`src/rtl/time_set_ctrl.sv`:
```
// Keypad HH:MM entry sequencer: range-checks digits into shadow BCD registers and commits on ENTER.
// Every key is handled the cycle it arrives (outputs one cycle later); key_valid is never stalled, only acked.
module time_set_ctrl #(
   parameter logic [15:0] TIMEOUT_CYC = 16'd1000
) (
   input  logic       clk,
   input  logic       rst,
   input  logic       set_req,
   input  logic       key_valid,
   input  logic [3:0] key_code,
   output logic       key_ack,
   output logic [7:0] hr_bcd,
   output logic [7:0] min_bcd,
   output logic       ld_time,
   output logic [1:0] edit_pos,
   output logic       busy,
   output logic       done,
   output logic       err,
   output logic       abort
);

   localparam logic [3:0] KEY_ENTER  = 4'hA;
   localparam logic [3:0] KEY_CANCEL = 4'hB;

   typedef enum logic [2:0] {
      IDLE    = 3'd0,
      HT      = 3'd1,
      HU      = 3'd2,
      MT      = 3'd3,
      MU      = 3'd4,
      CONFIRM = 3'd5
   } state_t;

   state_t      state;
   state_t      nxt_state;
   logic [15:0] tcnt;
   logic [15:0] nxt_tcnt;
   logic [7:0]  nxt_hr;
   logic [7:0]  nxt_min;
   logic        ack_d;
   logic        err_d;
   logic        abort_d;
   logic        ld_d;
   logic        is_digit;
   logic        digit_ok;

   function automatic logic [1:0] pos_of(input state_t s);
      case (s)
         HU:          pos_of = 2'd1;
         MT:          pos_of = 2'd2;
         MU, CONFIRM: pos_of = 2'd3;
         default:     pos_of = 2'd0;
      endcase
   endfunction

   assign is_digit = (key_code <= 4'd9);

   // Upper bound of the digit allowed in the current position (24-hour clock)
   always_comb begin
      case (state)
         HT:      digit_ok = (key_code <= 4'd2);
         HU:      digit_ok = (hr_bcd[7:4] == 4'd2) ? (key_code <= 4'd3) : is_digit;
         MT:      digit_ok = (key_code <= 4'd5);
         MU:      digit_ok = is_digit;
         default: digit_ok = 1'b0;
      endcase
   end

   always_comb begin
      nxt_state = state;
      nxt_hr    = hr_bcd;
      nxt_min   = min_bcd;
      nxt_tcnt  = tcnt;
      ack_d     = 1'b0;
      err_d     = 1'b0;
      abort_d   = 1'b0;
      ld_d      = 1'b0;
      if (state == IDLE) begin
         nxt_tcnt = 16'd0;
         if (set_req) begin
            nxt_state = HT;
            nxt_hr    = 8'h00;
            nxt_min   = 8'h00;
         end
      end else if (key_valid) begin
         ack_d    = 1'b1;
         nxt_tcnt = 16'd0;
         if (key_code == KEY_CANCEL) begin
            nxt_state = IDLE;
            abort_d   = 1'b1;
         end else if (key_code == KEY_ENTER) begin
            if (state == CONFIRM) begin
               nxt_state = IDLE;
               ld_d      = 1'b1;
            end else begin
               err_d = 1'b1;
            end
         end else if (is_digit) begin
            if (digit_ok) begin
               case (state)
                  HT: begin
                     nxt_hr[7:4] = key_code;
                     nxt_state   = HU;
                  end
                  HU: begin
                     nxt_hr[3:0] = key_code;
                     nxt_state   = MT;
                  end
                  MT: begin
                     nxt_min[7:4] = key_code;
                     nxt_state    = MU;
                  end
                  MU: begin
                     nxt_min[3:0] = key_code;
                     nxt_state    = CONFIRM;
                  end
                  default: nxt_state = state;
               endcase
            end else begin
               err_d = 1'b1;
            end
         end
      end else if (tcnt == TIMEOUT_CYC - 16'd1) begin
         // A key in this same cycle takes the branch above and wins over the timeout
         nxt_state = IDLE;
         nxt_tcnt  = 16'd0;
         abort_d   = 1'b1;
      end else begin
         nxt_tcnt = tcnt + 16'd1;
      end
   end

   always_ff @(posedge clk) begin
      if (rst) begin
         state    <= IDLE;
         tcnt     <= 16'd0;
         hr_bcd   <= 8'h00;
         min_bcd  <= 8'h00;
         key_ack  <= 1'b0;
         ld_time  <= 1'b0;
         done     <= 1'b0;
         err      <= 1'b0;
         abort    <= 1'b0;
         busy     <= 1'b0;
         edit_pos <= 2'd0;
      end else begin
         state    <= nxt_state;
         tcnt     <= nxt_tcnt;
         hr_bcd   <= nxt_hr;
         min_bcd  <= nxt_min;
         key_ack  <= ack_d;
         ld_time  <= ld_d;
         done     <= ld_d;
         err      <= err_d;
         abort    <= abort_d;
         busy     <= (nxt_state != IDLE);
         edit_pos <= pos_of(nxt_state);
      end
   end

endmodule

```
`config.mk`:
```
export PLATFORM = asap7
export DESIGN_NAME = time_set_ctrl
export DESIGN_NICKNAME = d
export VERILOG_FILES = /design/src/rtl/time_set_ctrl.sv
export SDC_FILE = /design/constraint.sdc
export NUM_CORES = 1
export LEC_CHECK = 0
export ABC_CLOCK_PERIOD_IN_PS = 330
export BUFFER_PORTS_ARGS = -buffer_cell BUFx2_ASAP7_75t_R
export CAP_MARGIN = 10
export CORE_MARGIN = 0.5
export CORE_UTILIZATION = 44
export CORNER = TC
export CTS_CLUSTER_SIZE = 14
export DETAILED_ROUTE_END_ITERATION = 12
export GPL_TIMING_DRIVEN = 0
export PLACE_DENSITY = 0.77
export SYNTH_ARGS = -nofsm -noshare
export SYNTH_HDL_FRONTEND = slang
export SYNTH_SLANG_ARGS = --single-unit
```
`constraint.sdc`:
```
# times in ps, capacitances in fF
create_clock -name clk -period 330 [get_ports clk]
set_input_delay 0 -clock clk [delete_from_list [all_inputs] [get_ports clk]]
set_output_delay 0 -clock clk [all_outputs]
set_load 2 [all_outputs]
```
`asap7_excerpts/config.mk`:
```
# Excerpt of asap7/config.mk
# The design's config.mk overrides what is set with ?=.
export DONT_USE_CELLS          = *x1p*_ASAP7* *xp*_ASAP7*
export DONT_USE_CELLS          += SDF* ICG*
export IO_PLACER_H             ?= M4
export IO_PLACER_V             ?= M5
export PLACE_DENSITY ?= 0.60
export MIN_ROUTING_LAYER       ?= M2
export MIN_CLK_ROUTING_LAYER   ?= M4
export MAX_ROUTING_LAYER       ?= M7
```
`asap7_excerpts/tech.lef`:
```
# Excerpt of asap7/lef/asap7_tech_1x_201209.lef
LAYER M1
  TYPE ROUTING ;
  DIRECTION VERTICAL ;
  PITCH 0.036 ;
  WIDTH 0.018 ;
END M1
LAYER M2
  TYPE ROUTING ;
  DIRECTION HORIZONTAL ;
  WIDTH 0.018 ;
  PITCH 0.045 0.036 ;
END M2
LAYER M3
  TYPE ROUTING ;
  DIRECTION VERTICAL ;
  PITCH 0.036 ;
  WIDTH 0.018 ;
END M3
LAYER M4
  TYPE ROUTING ;
  DIRECTION HORIZONTAL ;
  PITCH 0.048 ;
  WIDTH 0.024 ;
END M4
LAYER M5
  TYPE ROUTING ;
  DIRECTION VERTICAL ;
  PITCH 0.048 ;
  WIDTH 0.024 ;
END M5
LAYER M6
  TYPE ROUTING ;
  DIRECTION HORIZONTAL ;
  PITCH 0.064 ;
  WIDTH 0.032 ;
END M6
LAYER M7
  TYPE ROUTING ;
  DIRECTION VERTICAL ;
  PITCH 0.064 ;
  WIDTH 0.032 ;
  TYPE ROUTING ;
  DIRECTION VERTICAL ;
END M7
# Excerpt of asap7/lef/asap7sc7p5t_28_R_1x_220121a.lef
SITE asap7sc7p5t
  CLASS CORE ;
  SIZE 0.054 BY 0.270 ;
END asap7sc7p5t
```
`asap7_excerpts/setRC.tcl`:
```
# Excerpt of asap7/setRC.tcl
# kohm/um and fF/um, for estimates until the routed wires are extracted.
set_layer_rc -layer M2 -resistance 4.62311E-02 -capacitance 1.84542E-01
set_layer_rc -layer M3 -resistance 3.63251E-02 -capacitance 1.53955E-01
set_layer_rc -layer M4 -resistance 2.03083E-02 -capacitance 1.89434E-01
set_layer_rc -layer M5 -resistance 1.93005E-02 -capacitance 1.71593E-01
set_layer_rc -layer M6 -resistance 1.18619E-02 -capacitance 1.76146E-01
set_layer_rc -layer M7 -resistance 1.25311E-02 -capacitance 1.47030E-01
set_wire_rc -signal -resistance 3.23151E-02 -capacitance 1.73323E-01
set_wire_rc -clock -resistance 5.13971E-02 -capacitance 1.44549E-01
```
`asap7_excerpts/cells.lib`:
```
/* Parts of the Liberty data used for synthesis and timing (excerpt, values as in the source).
   Cells: for some kinds of gate, the type with the most instances after synthesis of the first run.
   It also covers part of the worst setup path after layout of the first run. Some of that path's
   arcs have their delay table, with only the index points near the path's slews and loads. Of an
   arc's conditions, only those that set its delay on the path are kept. Further tables are
   examples, with their first few index points only. Units and nominal conditions, the same in each
   file, are given once. Other cells, attributes and tables are omitted. */
/* asap7/lib/NLDM/asap7sc7p5t_INVBUF_RVT_TT_nldm_220122.lib.gz */
library (asap7sc7p5t_INVBUF_RVT_TT_nldm_211120) {
  delay_model : table_lookup;
  capacitive_load_unit (1,ff);
  leakage_power_unit : "1pW";
  time_unit : "1ps";
  voltage_unit : "1V";
  input_threshold_pct_fall : 50;
  input_threshold_pct_rise : 50;
  nom_temperature : 25;
  nom_voltage : 0.7;
  output_threshold_pct_fall : 50;
  output_threshold_pct_rise : 50;
  slew_lower_threshold_pct_fall : 10;
  slew_lower_threshold_pct_rise : 10;
  slew_upper_threshold_pct_fall : 90;
  slew_upper_threshold_pct_rise : 90;
  operating_conditions (PVT_0P7V_25C) {
    process : 1;
    temperature : 25;
    voltage : 0.7;
  }
  lu_table_template (delay_template_7x7_x1) {
    variable_1 : input_net_transition;
    variable_2 : total_output_net_capacitance;
  }
  cell (BUFx3_ASAP7_75t_R) {
    area : 0.08748;
    pin (Y) {
      direction : output;
      function : "A";
      max_capacitance : 92.16;
      timing () {
        related_pin : "A";
        timing_sense : positive_unate;
        timing_type : combinational;
        cell_fall (delay_template_7x7_x1) {
          index_1 ("10, 20");
          index_2 ("2.88, 5.76");
          values ( \
            "20.5664, 24.3236", \
            "24.2364, 27.9728" \
          );
        }
      }
    }
    pin (A) {
      direction : input;
      capacitance : 0.62959;
    }
  }
  cell (INVx1_ASAP7_75t_R) {
    area : 0.04374;
    leakage_power () {
      value : 51.1588;
    }
    pin (Y) {
      direction : output;
      function : "!A";
      max_capacitance : 46.08;
    }
    pin (A) {
      direction : input;
      capacitance : 0.619928;
    }
  }
}
/* asap7/lib/NLDM/asap7sc7p5t_OA_RVT_TT_nldm_211120.lib.gz */
library (asap7sc7p5t_OA_RVT_TT_nldm_211120) {
  cell (OA211x2_ASAP7_75t_R) {
    area : 0.11664;
    leakage_power () {
      value : 158.446;
    }
    pin (Y) {
      direction : output;
      function : "(A1 * B * C) + (A2 * B * C)";
      max_capacitance : 92.16;
    }
    pin (A1) {
      direction : input;
      capacitance : 0.488092;
    }
    pin (A2) {
      direction : input;
      capacitance : 0.516908;
    }
    pin (B) {
      direction : input;
      capacitance : 0.393812;
    }
    pin (C) {
      direction : input;
      capacitance : 0.404454;
    }
  }
}
/* asap7/lib/NLDM/asap7sc7p5t_SEQ_RVT_TT_nldm_220123.lib */
library (asap7sc7p5t_SEQ_RVT_TT_nldm_220123) {
  lu_table_template (delay_template_7x7) {
    variable_1 : input_net_transition;
    variable_2 : total_output_net_capacitance;
  }
  power_lut_template (passive_power_template_7x1) {
    variable_1 : input_transition_time;
  }
  cell (DFFHQNx1_ASAP7_75t_R) {
    area : 0.2916;
    leakage_power () {
      value : 229.737;
    }
    pin (QN) {
      direction : output;
      function : "IQN";
      max_capacitance : 46.08;
      timing () {
        related_pin : "CLK";
        timing_sense : non_unate;
        timing_type : rising_edge;
        cell_fall (delay_template_7x7) {
          index_1 ("20, 40");
          index_2 ("0.72, 1.44, 2.88");
          values ( \
            "50.4067, 55.6394, 63.9543", \
            "56.0443, 61.2689, 69.5821" \
          );
        }
      }
    }
    pin (CLK) {
      direction : input;
      capacitance : 0.474736;
      internal_power () {
        when : "(!D * !QN)";
        fall_power (passive_power_template_7x1) {
          index_1 ("5, 10, 20");
          values ( \
            "0.573837, 0.570405, 0.564506" \
          );
        }
      }
    }
    pin (D) {
      direction : input;
      capacitance : 0.558822;
    }
    ff (IQN,IQNN) {
      clocked_on : "CLK";
      next_state : "!D";
    }
  }
}
/* asap7/lib/NLDM/asap7sc7p5t_SIMPLE_RVT_TT_nldm_211120.lib.gz */
library (asap7sc7p5t_SIMPLE_RVT_TT_nldm_211120) {
  lu_table_template (delay_template_7x7_x1) {
    variable_1 : input_net_transition;
    variable_2 : total_output_net_capacitance;
  }
  cell (AND2x4_ASAP7_75t_R) {
    area : 0.1458;
    pin (Y) {
      direction : output;
      function : "(A * B)";
      max_capacitance : 184.32;
      timing () {
        related_pin : "B";
        timing_sense : positive_unate;
        timing_type : combinational;
        cell_rise (delay_template_7x7_x1) {
          index_1 ("10, 20");
          index_2 ("2.88, 5.76, 11.52");
          values ( \
            "20.1789, 23.7591, 30.0405", \
            "23.3771, 26.9482, 33.2286" \
          );
        }
      }
    }
    pin (A) {
      direction : input;
      capacitance : 1.02282;
    }
    pin (B) {
      direction : input;
      capacitance : 0.986417;
    }
  }
  cell (AND3x1_ASAP7_75t_R) {
    area : 0.08748;
    leakage_power () {
      value : 100.76;
    }
    pin (Y) {
      direction : output;
      function : "(A * B * C)";
      max_capacitance : 46.08;
    }
    pin (A) {
      direction : input;
      capacitance : 0.589755;
    }
    pin (B) {
      direction : input;
      capacitance : 0.553015;
    }
    pin (C) {
      direction : input;
      capacitance : 0.55229;
    }
  }
  cell (NAND2x1_ASAP7_75t_R) {
    area : 0.08748;
    leakage_power () {
      value : 91.2355;
    }
    pin (Y) {
      direction : output;
      function : "(!A) + (!B)";
      max_capacitance : 46.08;
    }
    pin (A) {
      direction : input;
      capacitance : 0.990183;
    }
    pin (B) {
      direction : input;
      capacitance : 0.990331;
    }
  }
  cell (OR5x1_ASAP7_75t_R) {
    area : 0.11664;
    pin (Y) {
      direction : output;
      function : "(A) + (B) + (C) + (D) + (E)";
      max_capacitance : 46.08;
      timing () {
        related_pin : "D";
        timing_sense : positive_unate;
        timing_type : combinational;
        cell_fall (delay_template_7x7_x1) {
          index_1 ("5, 10, 20, 40");
          index_2 ("1.44, 2.88, 5.76");
          values ( \
            "49.2115, 56.4954, 68.3549", \
            "50.3696, 57.6235, 69.4994", \
            "52.3726, 59.6515, 71.5095", \
            "55.9351, 63.1926, 75.0521" \
          );
        }
      }
    }
    pin (A) {
      direction : input;
      capacitance : 0.516661;
    }
    pin (B) {
      direction : input;
      capacitance : 0.469667;
    }
    pin (C) {
      direction : input;
      capacitance : 0.468006;
    }
    pin (D) {
      direction : input;
      capacitance : 0.468636;
    }
    pin (E) {
      direction : input;
      capacitance : 0.505944;
    }
  }
  cell (XOR2x2_ASAP7_75t_R) {
    area : 0.16038;
    pin (Y) {
      direction : output;
      function : "(A * !B) + (!A * B)";
      max_capacitance : 92.16;
      timing () {
        related_pin : "A";
        timing_sense : negative_unate;
        timing_type : combinational;
        when : "B";
        cell_rise (delay_template_7x7_x1) {
          index_1 ("10, 20");
          index_2 ("1.44, 2.88");
          values ( \
            "33.7981, 37.603", \
            "37.0541, 40.8184" \
          );
        }
      }
    }
    pin (A) {
      direction : input;
      capacitance : 0.920837;
    }
    pin (B) {
      direction : input;
      capacitance : 0.972031;
    }
  }
}
```
==> Cells and area after synthesis of the first run, for the excerpt's cell types <==
{ "synth_cells_by_type": {"columns": ["lib_cell", "count", "area_um2"], "rows": [
  ["DFFHQNx1", 42, 12.247],
  ["INVx1", 32, 1.400],
  ["NAND2x1", 28, 2.449],
  ["AND3x1", 24, 2.100],
  ["OA211x2", 16, 1.866],
  ["OR5x1", 4, 0.467],
  ["XOR2x2", 2, 0.321],
  ["AND2x4", 1, 0.146],
  ["BUFx3", 1, 0.087],
  ["types not in the excerpt (22)", 90, 9.871],
  ["all cells", 240, 30.953]
]} }

==> Worst setup path after layout of the first run, arc by arc <==
With extracted wires. A load is pins plus wire; the timer also models wire resistance, so a delay can differ from the table's value at that load.
{ "layout_launch": {"path_kind": "flip-flop to flip-flop", "launch_clk_at_ps": 53.7} }
{ "layout_arcs": {"columns": ["lib_cell", "arc", "edge_in_out", "input_wire_delay_ps", "input_slew_ps", "load_cap_fF", "cell_delay_ps"], "rows": [
  ["DFFHQNx1", "CLK to QN", "rise to fall", 0.0, 37.7, 0.64, 54.8],
  ["BUFx3", "A to Y", "fall to fall", 0.0, 17.6, 5.58, 26.4],
  ["OR5x1", "D to Y", "fall to fall", 0.8, 18.2, 1.57, 52.6],
  ["OR5x1", "D to Y", "fall to fall", 0.2, 23.0, 1.52, 53.3],
  ["OR3x1", "A to Y", "fall to fall", 0.1, 22.6, 2.47, 38.1],
  ["OR3x1", "A to Y", "fall to fall", 0.2, 24.5, 1.75, 35.6],
  ["XOR2x2", "A to Y", "fall to rise", 0.2, 19.6, 1.19, 36.2],
  ["AND2x4", "B to Y", "rise to rise", 0.1, 11.7, 0.63, 17.9]
]} }
{ "layout_capture": {"t_arrival_ps": 370.4, "required_ps": 377.7, "setup_slack_ps": 7.2} }

==> results of run 1 <==
[metal layers]
layer	global-route usage [%]	routed length (µm)	up-vias
M3	12.8	220	131
M6	0	0	0
M2	18.0	212	1170
M1	-	-	915
M4	2.66	52	18
M7	0	0	-
M5	2.53	17	0
[worst max-delay path, stage by stage (launching register included)]
cell,delay [ps]
DFFHQNx1,55
BUFx3,26
OR5x1,53
OR5x1,53
OR3x1,38
OR3x1,36
XOR2x2,36
AND2x4,18
[power breakdown]
group          total [mW]  switching, mW  internal [mW]
clock network      0.0837         0.0472         0.0365
registers           0.165        0.00445          0.160
logic              0.0633         0.0337         0.0296
[path summary, 6_finish.rpt]
kind / to / cells past startpoint / start / slack [ps]
min: tcnt[1] / 4 / key_valid / 4
min reg2reg: hr_bcd[6] / 1 / hr_bcd[6] / 53
max: tcnt[15] / 7 / tcnt[0] / 7
max reg2reg: tcnt[15] / 7 / tcnt[0] / 7
[placed cells by master, fill, tap and decap left out, drive strengths merged, types with 4 or more instances in the layout]
cell | netlist | layout
AND2 | 17 | 17
AND3 | 24 | 24
AND4 | 4 | 4
AO21 | 4 | 4
BUF | 11 | 58
DFFHQN | 42 | 42
INV | 32 | 32
NAND2 | 28 | 28
NOR2 | 5 | 5
OA211 | 16 | 16
OR2 | 10 | 10
OR3 | 9 | 9
OR5 | 4 | 4
[cell families after synthesis]
family | after synthesis | share of synthesized area, %
and+or+nand+nor | 110 | 33.3
AOI/OAI and AO/OA | 43 | 18.9
buffers and inverters | 43 | 7.16
DFF | 42 | 39.6
xor gates and xnor gates | 2 | 1.04
[state kept, by name, indices dropped and copies added, names as in the netlist, 2 cells and up]
register  count
edit_pos      2
hr_bcd        8
min_bcd       8
state         3
tcnt         16
[area by class of cell]
type	count	area (µm²)
buffer	11	0.816
clock buffer	8	0.758
fill	355	31.0
inverter	32	1.40
multi-input combinational	155	16.5
sequential	42	12.2
tap	60	1.75
timing repair buffer	39	2.89
[per-stage QoR]
stage	TNS, ps	util [%]
3_5_place_dp	-15.3	51.6
4_1_cts	0	53.8
3_3_place_gp	-10.6	51.6
2_1_floorplan	0	-
6_report	0	54.0
5_1_grt	0	54.0
[timing repair]
action | in CTS | in global routing
endpoints found under the hold margin | 8 | 0
pin swaps | 3 | 1
endpoints found under the setup margin | 1 | 1
hold buffers | 8 | 0
setup buffers | 2 | 1
==> run summary, run 1 <==
Leak: 31.8 nW
Req. time, crit path: 378 ps
Pwr Total: 0.312 mW
Seq/Total Area, Yosys: 39.6%
Gr ovfl total: 0
Fin. max-slew vios: 0
Hold Fails Final Rpt: 0
Fmax: 3100 MHz
Worst-path clk slew: 38 ps
CP Capture Type: flop
Row Count: 30
Final wirelength: 503 µm
First-pass GRT wire length: 848 µm
DRC: 0
Total GRT Usage: 7.32%
Worst-Skew Late Latency: 54 ps
I/O Pins: 32
CTS tree: built
Top_reg_cell synth: DFFHQNx1
RePlAce Congestion: 0.506
Placement Setup Slack: -15.3 ps
Chip Width: 9.39 µm
Total CTS buffers: 5
Post-CTS Resized: 0
Vias: 2,234
Tightest Pin Transition: 73.0 ps
Top cells by count, synth: DFFHQNx1, INVx1, NAND2x1
Data arrival time of the worst path: 370 ps
Peak supply drop: 2.07 mV
Pin count of the biggest net entering global routing: 13
Clk sinks: 42
Worst rel slew slack: 77.2%
Crit share post-route: 97.8%
Dpl cells: 328
Initial DRC count: 86
Die area: 88.1 µm²
Post-synth cell types: 31
Cell with the most instances after synthesis: DFFHQNx1
Synth Net Count: 248
Mapped Cells: 240
Core area: 67.4 µm²
Final min period: 323 ps
Synth top area share: 39.6%
Dpl cell area: 34.7 µm²
# setup viols final: 0
Worst Hold Class: in2reg
Antenna violation net count after detailed routing: 0
Number of synthesized register bits: 42
Initial Util: 46.0%
Startpoint Class: flop
Skew final: 5.19 ps
Final instance area: 36.3 µm²
Max-cap viol count: 0
Post-synth ARST share: 0%
N_diodes: 0
DP Wirelength: 378 µm
Die span in y: 9.39 µm
Mapped cell area: 31.0 µm²
Status: completed
Syn Area/Cell: 0.129 µm²
Deepest clock path buffer count: 2
Leading area contributor after synthesis: DFFHQNx1
Nets: 294
Cell Pwr Density: 8580 nW/µm²
Area growth syn-to-layout: 17.4%
CTS Root Buffer Type: BUFx2
Worst hold slack: 4.45 ps
DR vias/cell: 6.44
Vias in the first global route: 2,019
Dominant cells by area after synthesis: DFFHQNx1, NAND2x1, AND3x1
I/O Buffers: 28
Critical path class: reg2reg
Setup ws final: 7.24 ps
Max H-tree Level: 2
RSZ-0062 raised after global routing: false
Share of post-route cells with drive strength above 1: 39.7%
Syn. warnings: 1
CP max FO: 6
Drt wl/cell: 1.45 µm
Drt first pass iters: 2
Cell Count, Final, Fillers Out: 347
Power figures use the tool's default switching activity.
==> inputs of run 2 (changes only) <==
--- a/config.mk
+++ b/config.mk
@@ -8,6 +8,7 @@
 export ABC_CLOCK_PERIOD_IN_PS = 330
 export BUFFER_PORTS_ARGS = -buffer_cell BUFx2_ASAP7_75t_R
 export CAP_MARGIN = 10
+export CORE_ASPECT_RATIO = 0.8
 export CORE_MARGIN = 0.5
 export CORE_UTILIZATION = 44
 export CORNER = TC
==> run 2 against run 1 <==
Sequential share of layout area down 0.36 points. Via count down 1.3%. Critical endpoint unchanged. Clock skew up 0.73 ps. Highest routed layer unchanged. Largest power group unchanged.
==> run summary, run 2 (same netlist as run 1, synthesis figures left out) <==
Gate power share: 19.2%
Worst-path clk slew: 46 ps
Sw frac: 28.3%
Worst hold slack: 2.99 ps
Peak supply drop: 2.63 mV
Cell Pwr Density: 9120 nW/µm²
DP Wirelength: 384 µm
Critical path class: reg2reg
Pin count of the biggest net entering global routing: 16
Nets: 298
DR vias/cell: 6.39
Sw Pwr: 0.0949 mW
CTS tree: built
Area growth syn-to-layout: 18.7%
Worst Setup SP: tcnt[0]
R2r setup slk: 8 ps
Max H-tree Level: 2
Max-cap viol count: 0
Skew final: 5.92 ps
Clock power share: 31.7%
Clk sinks: 42
Post-CTS Resized: 0
Area occupied by multi-input gates: 16.5 µm²
Drt wl/cell: 1.50 µm
Crit share post-route: 97.5%
Worst rel slew slack: 77.4%
Internal cell power: 0.240 mW
Total CTS buffers: 5
Fin util: 54.3%
DRC: 0
Die area: 88.2 µm²
Antenna violation net count after detailed routing: 0
Vias: 2,206
Top Registers: tcnt x16, hr_bcd x8, min_bcd x8
Data arrival time of the worst path: 372 ps
CTS Root Buffer Type: BUFx2
RSZ-0062 raised after global routing: false
Worst-Skew Late Latency: 58 ps
Initial DRC count: 62
Die span in y: 8.50 µm
# setup viols final: 0
Final min period: 322 ps
I/O Buffers: 28
Final-layout fill cell count: 351
Fmax: 3110 MHz
Share of post-route cells with drive strength above 1: 40.5%
RR Endpoint: tcnt[15]
Commonest non-fill, non-tap cell in the layout: BUFx2
Status: completed
Max reg flops: 16
Row Count: 27
Deepest clock path buffer count: 2
Drt first pass iters: 4
Dpl cell area: 34.6 µm²
Reg power frac: 49.2%
Tightest Pin Transition: 72.4 ps
CP max FO: 6
Worst r2r src: tcnt[0]
Most frequent cells in the layout: BUFx2, DFFHQNx1, INVx1
Leak: 32.7 nW
Req. time, crit path: 380 ps
Gr ovfl total: 0
Startpoint Class: flop
I/O Pins: 32
Core area: 67.7 µm²
RePlAce Congestion: 0.538
Top reg by flops: tcnt
Final wirelength: 519 µm
Total GRT Usage: 7.77%
N_diodes: 0
Initial Util: 45.7%
Vias in the first global route: 2,017
First-pass GRT wire length: 873 µm
Hold Fails Final Rpt: 0
Critical path destination: tcnt[15]
Chip Width: 10.4 µm
Final instance area: 36.7 µm²
Worst Hold Class: in2reg
Fin. max-slew vios: 0
Storage element area: 12.2 µm²
CP Capture Type: flop
R2R depth: 7
[run 2: cell count changes in the layout (fill, tap and decap cells not counted), sizes merged]
cell  previous run  this run
BUF             58        60
INV             32        34
[run 2: worst min path at each step]
| stage | depth (start not counted) | end | from |
|---|---|---|---|
| final | 5 | edit_pos[0] | set_req |
| after global routing | 5 | edit_pos[0] | set_req |
| after CTS | 3 | min_bcd[5] | key_code[1] |
| after detailed placement | 2 | key_ack | key_valid |
| after global placement | 2 | key_ack | key_valid |
| after floorplan | 2 | edit_pos[0] | rst |
[run 2: metal layers]
metal  GRT usage [%]  up-vias  wire length [µm]
M1                 -      923                 -
M3              12.5      126               208
M6                 0        0                 0
M7                 0        -                 0
M5              3.03        0                19
M2              19.4     1136               233
M4              3.23       21                59
[run 2: power by group through the flow]
stage | sequential [mW] | clock, mW | combinational [mW]
final | 0.165 | 0.106 | 0.0643
after global routing | 0.165 | 0.112 | 0.0673
after CTS | 0.165 | 0.108 | 0.0641
after detailed placement | 0.172 | 0 | 0.0619
after global placement | 0.172 | 0 | 0.0615
after floorplan | 0.171 | 0 | 0.0490
[run 2: through the flow]
step                worst slack, ps  TNS (ps)  power, mW  instances
finish                         8.16         0      0.335        345
global placement              -10.6     -10.6      0.233        322
global route                  0.429         0      0.345        345
floorplan                     0.194         0      0.220        240
detailed placement            -15.6     -15.6      0.234        322
CTS                            8.86         0      0.336        344
[run 2: layout make-up]
cell class | instances | share of cell area [%]
well taps | 54 | 4.29
plain buffers | 11 | 2.22
clock inverters | 2 | 0.595
flip-flops and latches | 42 | 33.3
multi-input cells | 155 | 44.9
inverters | 32 | 3.81
repair buffers | 43 | 8.69
clock buffers | 6 | 2.18
[run 2: critical path, stage by stage, from the launching register on]
cell	delay, ps
DFFHQNx1	56
BUFx3	27
OR5x1	48
OR5x1	54
OR3x1	40
OR3x1	36
XOR2x2	36
AND2x4	18
[run 2: timing repair]
| action | CTS | global route |
|---|---|---|
| hold endpoints to repair | 14 | 2 |
| setup buffers | 4 | 0 |
| hold buffers | 10 | 1 |
| setup endpoints to repair | 1 | 0 |
==> inputs of run 3 (changes only) <==
--- a/config.mk
+++ b/config.mk
@@ -16,6 +16,7 @@
 export DETAILED_ROUTE_END_ITERATION = 12
 export GPL_TIMING_DRIVEN = 0
 export PLACE_DENSITY = 0.77
+export SLEW_MARGIN = 20
 export SYNTH_ARGS = -nofsm -noshare
 export SYNTH_HDL_FRONTEND = slang
 export SYNTH_SLANG_ARGS = --single-unit
==> constraint.sdc (replaced) <==
# times in ps, capacitances in fF
create_clock -name clk -period 330 [get_ports clk]
set_input_delay 49.5 -clock clk [delete_from_list [all_inputs] [get_ports clk]]
set_output_delay 49.5 -clock clk [all_outputs]
set_load 2 [all_outputs]
==> run 3 against run 2 <==
Sequential share of layout area increased by 0.74 points. Via count decreased by 0.82%. Hold slack improved by 14 ps. Largest power group unchanged. Register-to-register slack about the same. Critical endpoint unchanged. Final cell count decreased by 3.2%. Highest routed layer unchanged. Power decreased by 0.52%.
==> run summary, run 3 (same netlist as run 1, synthesis figures left out) <==
Hold path startpoint: rst
Hold Fails Final Rpt: 0
Die area: 88.2 µm²
Share of post-route cells with drive strength above 1: 38.2%
Max-cap viol count: 0
RePlAce Congestion: 0.538
Hold Path End: edit_pos[0]
Tightest Pin Transition: 74.0 ps
Leak: 31.9 nW
Top reg by flops: tcnt
Core area: 67.7 µm²
CTS tree: built
Post-CTS Resized: 0
Deepest clock path buffer count: 2
Area occupied by multi-input gates: 16.5 µm²
Setup ws final: 8.64 ps
DR vias/cell: 6.55
Initial Util: 45.7%
Placement Setup Slack: -15.6 ps
Total CTS buffers: 5
Peak supply drop: 2.62 mV
Die span in y: 8.50 µm
CTS Root Buffer Type: BUFx2
Fmax: 3110 MHz
Cell Pwr Density: 9270 nW/µm²
Final min period: 321 ps
Nets: 287
DRC: 0
Worst r2r src: tcnt[0]
Pin count of the biggest net entering global routing: 16
Gr ovfl total: 0
Initial DRC count: 46
Chip Width: 10.4 µm
Max H-tree Level: 2
Area growth syn-to-layout: 16.1%
Storage element area: 12.2 µm²
Final-layout fill cell count: 352
Final wirelength: 516 µm
Cell Count, Final, Fillers Out: 334
Drt wl/cell: 1.54 µm
Hold depth: 3
Skew final: 5.91 ps
Worst rel slew slack: 76.9%
Startpoint Class: flop
R2r setup slk: 9 ps
R2R depth: 7
N_diodes: 0
Drt first pass iters: 4
Max reg flops: 16
Data arrival time of the worst path: 372 ps
Worst-Skew Late Latency: 58 ps
Worst Hold Class: in2reg
Fin. max-slew vios: 0
CTS Hold Bufs: 0
Req. time, crit path: 381 ps
Pwr Total: 0.333 mW
CP Capture Type: flop
Worst hold slack: 16.9 ps
Dpl cells: 322
Commonest non-fill, non-tap cell in the layout: BUFx2
I/O Pins: 32
First-pass GRT wire length: 852 µm
DP Wirelength: 384 µm
Vias: 2,188
I/O Buffers: 28
Row Count: 27
Top Registers: tcnt x16, hr_bcd x8, min_bcd x8
CP max FO: 6
Worst-path clk slew: 46 ps
Vias in the first global route: 1,978
# setup viols final: 0
RR Endpoint: tcnt[15]
RSZ-0062 raised after global routing: false
Status: completed
Most frequent cells in the layout: BUFx2, DFFHQNx1, INVx1
Clk sinks: 42
Total GRT Usage: 7.60%
Crit share post-route: 97.4%
Antenna violation net count after detailed routing: 0
Critical path class: reg2reg
==> run 3: changes by cell type in the layout (fill, tap and decap cells not counted) <==
cell   previous run  this run
BUFx2            54        43
==> run 3: power by group <==
group | total [mW] | leakage (nW) | switching, mW | internal (mW)
Combinational | 0.0623 | 21.2 | 0.0337 | 0.0285
Sequential | 0.165 | 9.28 | 0.00440 | 0.160
Clock | 0.106 | 1.34 | 0.0566 | 0.0497
Total | 0.333 | 31.9 | 0.0948 | 0.238
==> run 3: worst max-delay path, cell delays in order (launching register included) <==
cell and delay [ps]:
DFFHQNx1 56, BUFx3 27, OR5x1 48, OR5x1 54, OR3x1 40, OR3x1 36
XOR2x2 36, AND2x4 18
==> run 3: how the worst max path moves through the flow <==
stage | to | from | depth (start not counted) | slack [ps]
after CTS | tcnt[15] | tcnt[0] | 7 | 9
final | tcnt[15] | tcnt[0] | 7 | 9
after floorplan | tcnt[15] | tcnt[0] | 7 | 0.2
after global placement | tcnt[15] | tcnt[0] | 7 | -11
after detailed placement | tcnt[15] | tcnt[0] | 7 | -16
after global routing | tcnt[15] | tcnt[0] | 7 | 0.4
==> run 3: area by class of cell <==
cell class              instances  share of cell area [%]
flip-flops and latches         42                    34.1
repair buffers                 32                    6.65
inverters                      32                    3.89
clock inverters                 2                   0.609
multi-input cells             155                    45.9
plain buffers                  11                    2.27
clock buffers                   6                    2.23
well taps                      54                    4.38
==> run 3: timing repair <==
item,CTS,global route
endpoints found under the hold margin,0,0
endpoints found under the setup margin,1,0
setup buffers,4,0
==> run 3: through the flow <==
step	instance area, µm²	utilization, %	TNS [ps]
CTS	35.9	53.1	0
finish	35.9	53.1	0
global route	35.9	53.1	0
detailed placement	34.6	51.1	-15.6
global placement	34.6	51.1	-10.6
floorplan	31.0	-	0
==> run 3: metal layers <==
| metal | up-vias | part of all wire (%) | wire length, µm | GRT usage (%) |
|---|---|---|---|---|
| M5 | 0 | 3.9 | 20 | 3.03 |
| M7 | - | 0 | 0 | 0 |
| M6 | 0 | 0 | 0 | 0 |
| M3 | 127 | 40 | 208 | 12.2 |
| M4 | 22 | 12 | 61 | 3.54 |
| M1 | 901 | - | - | - |
| M2 | 1138 | 44 | 226 | 18.6 |
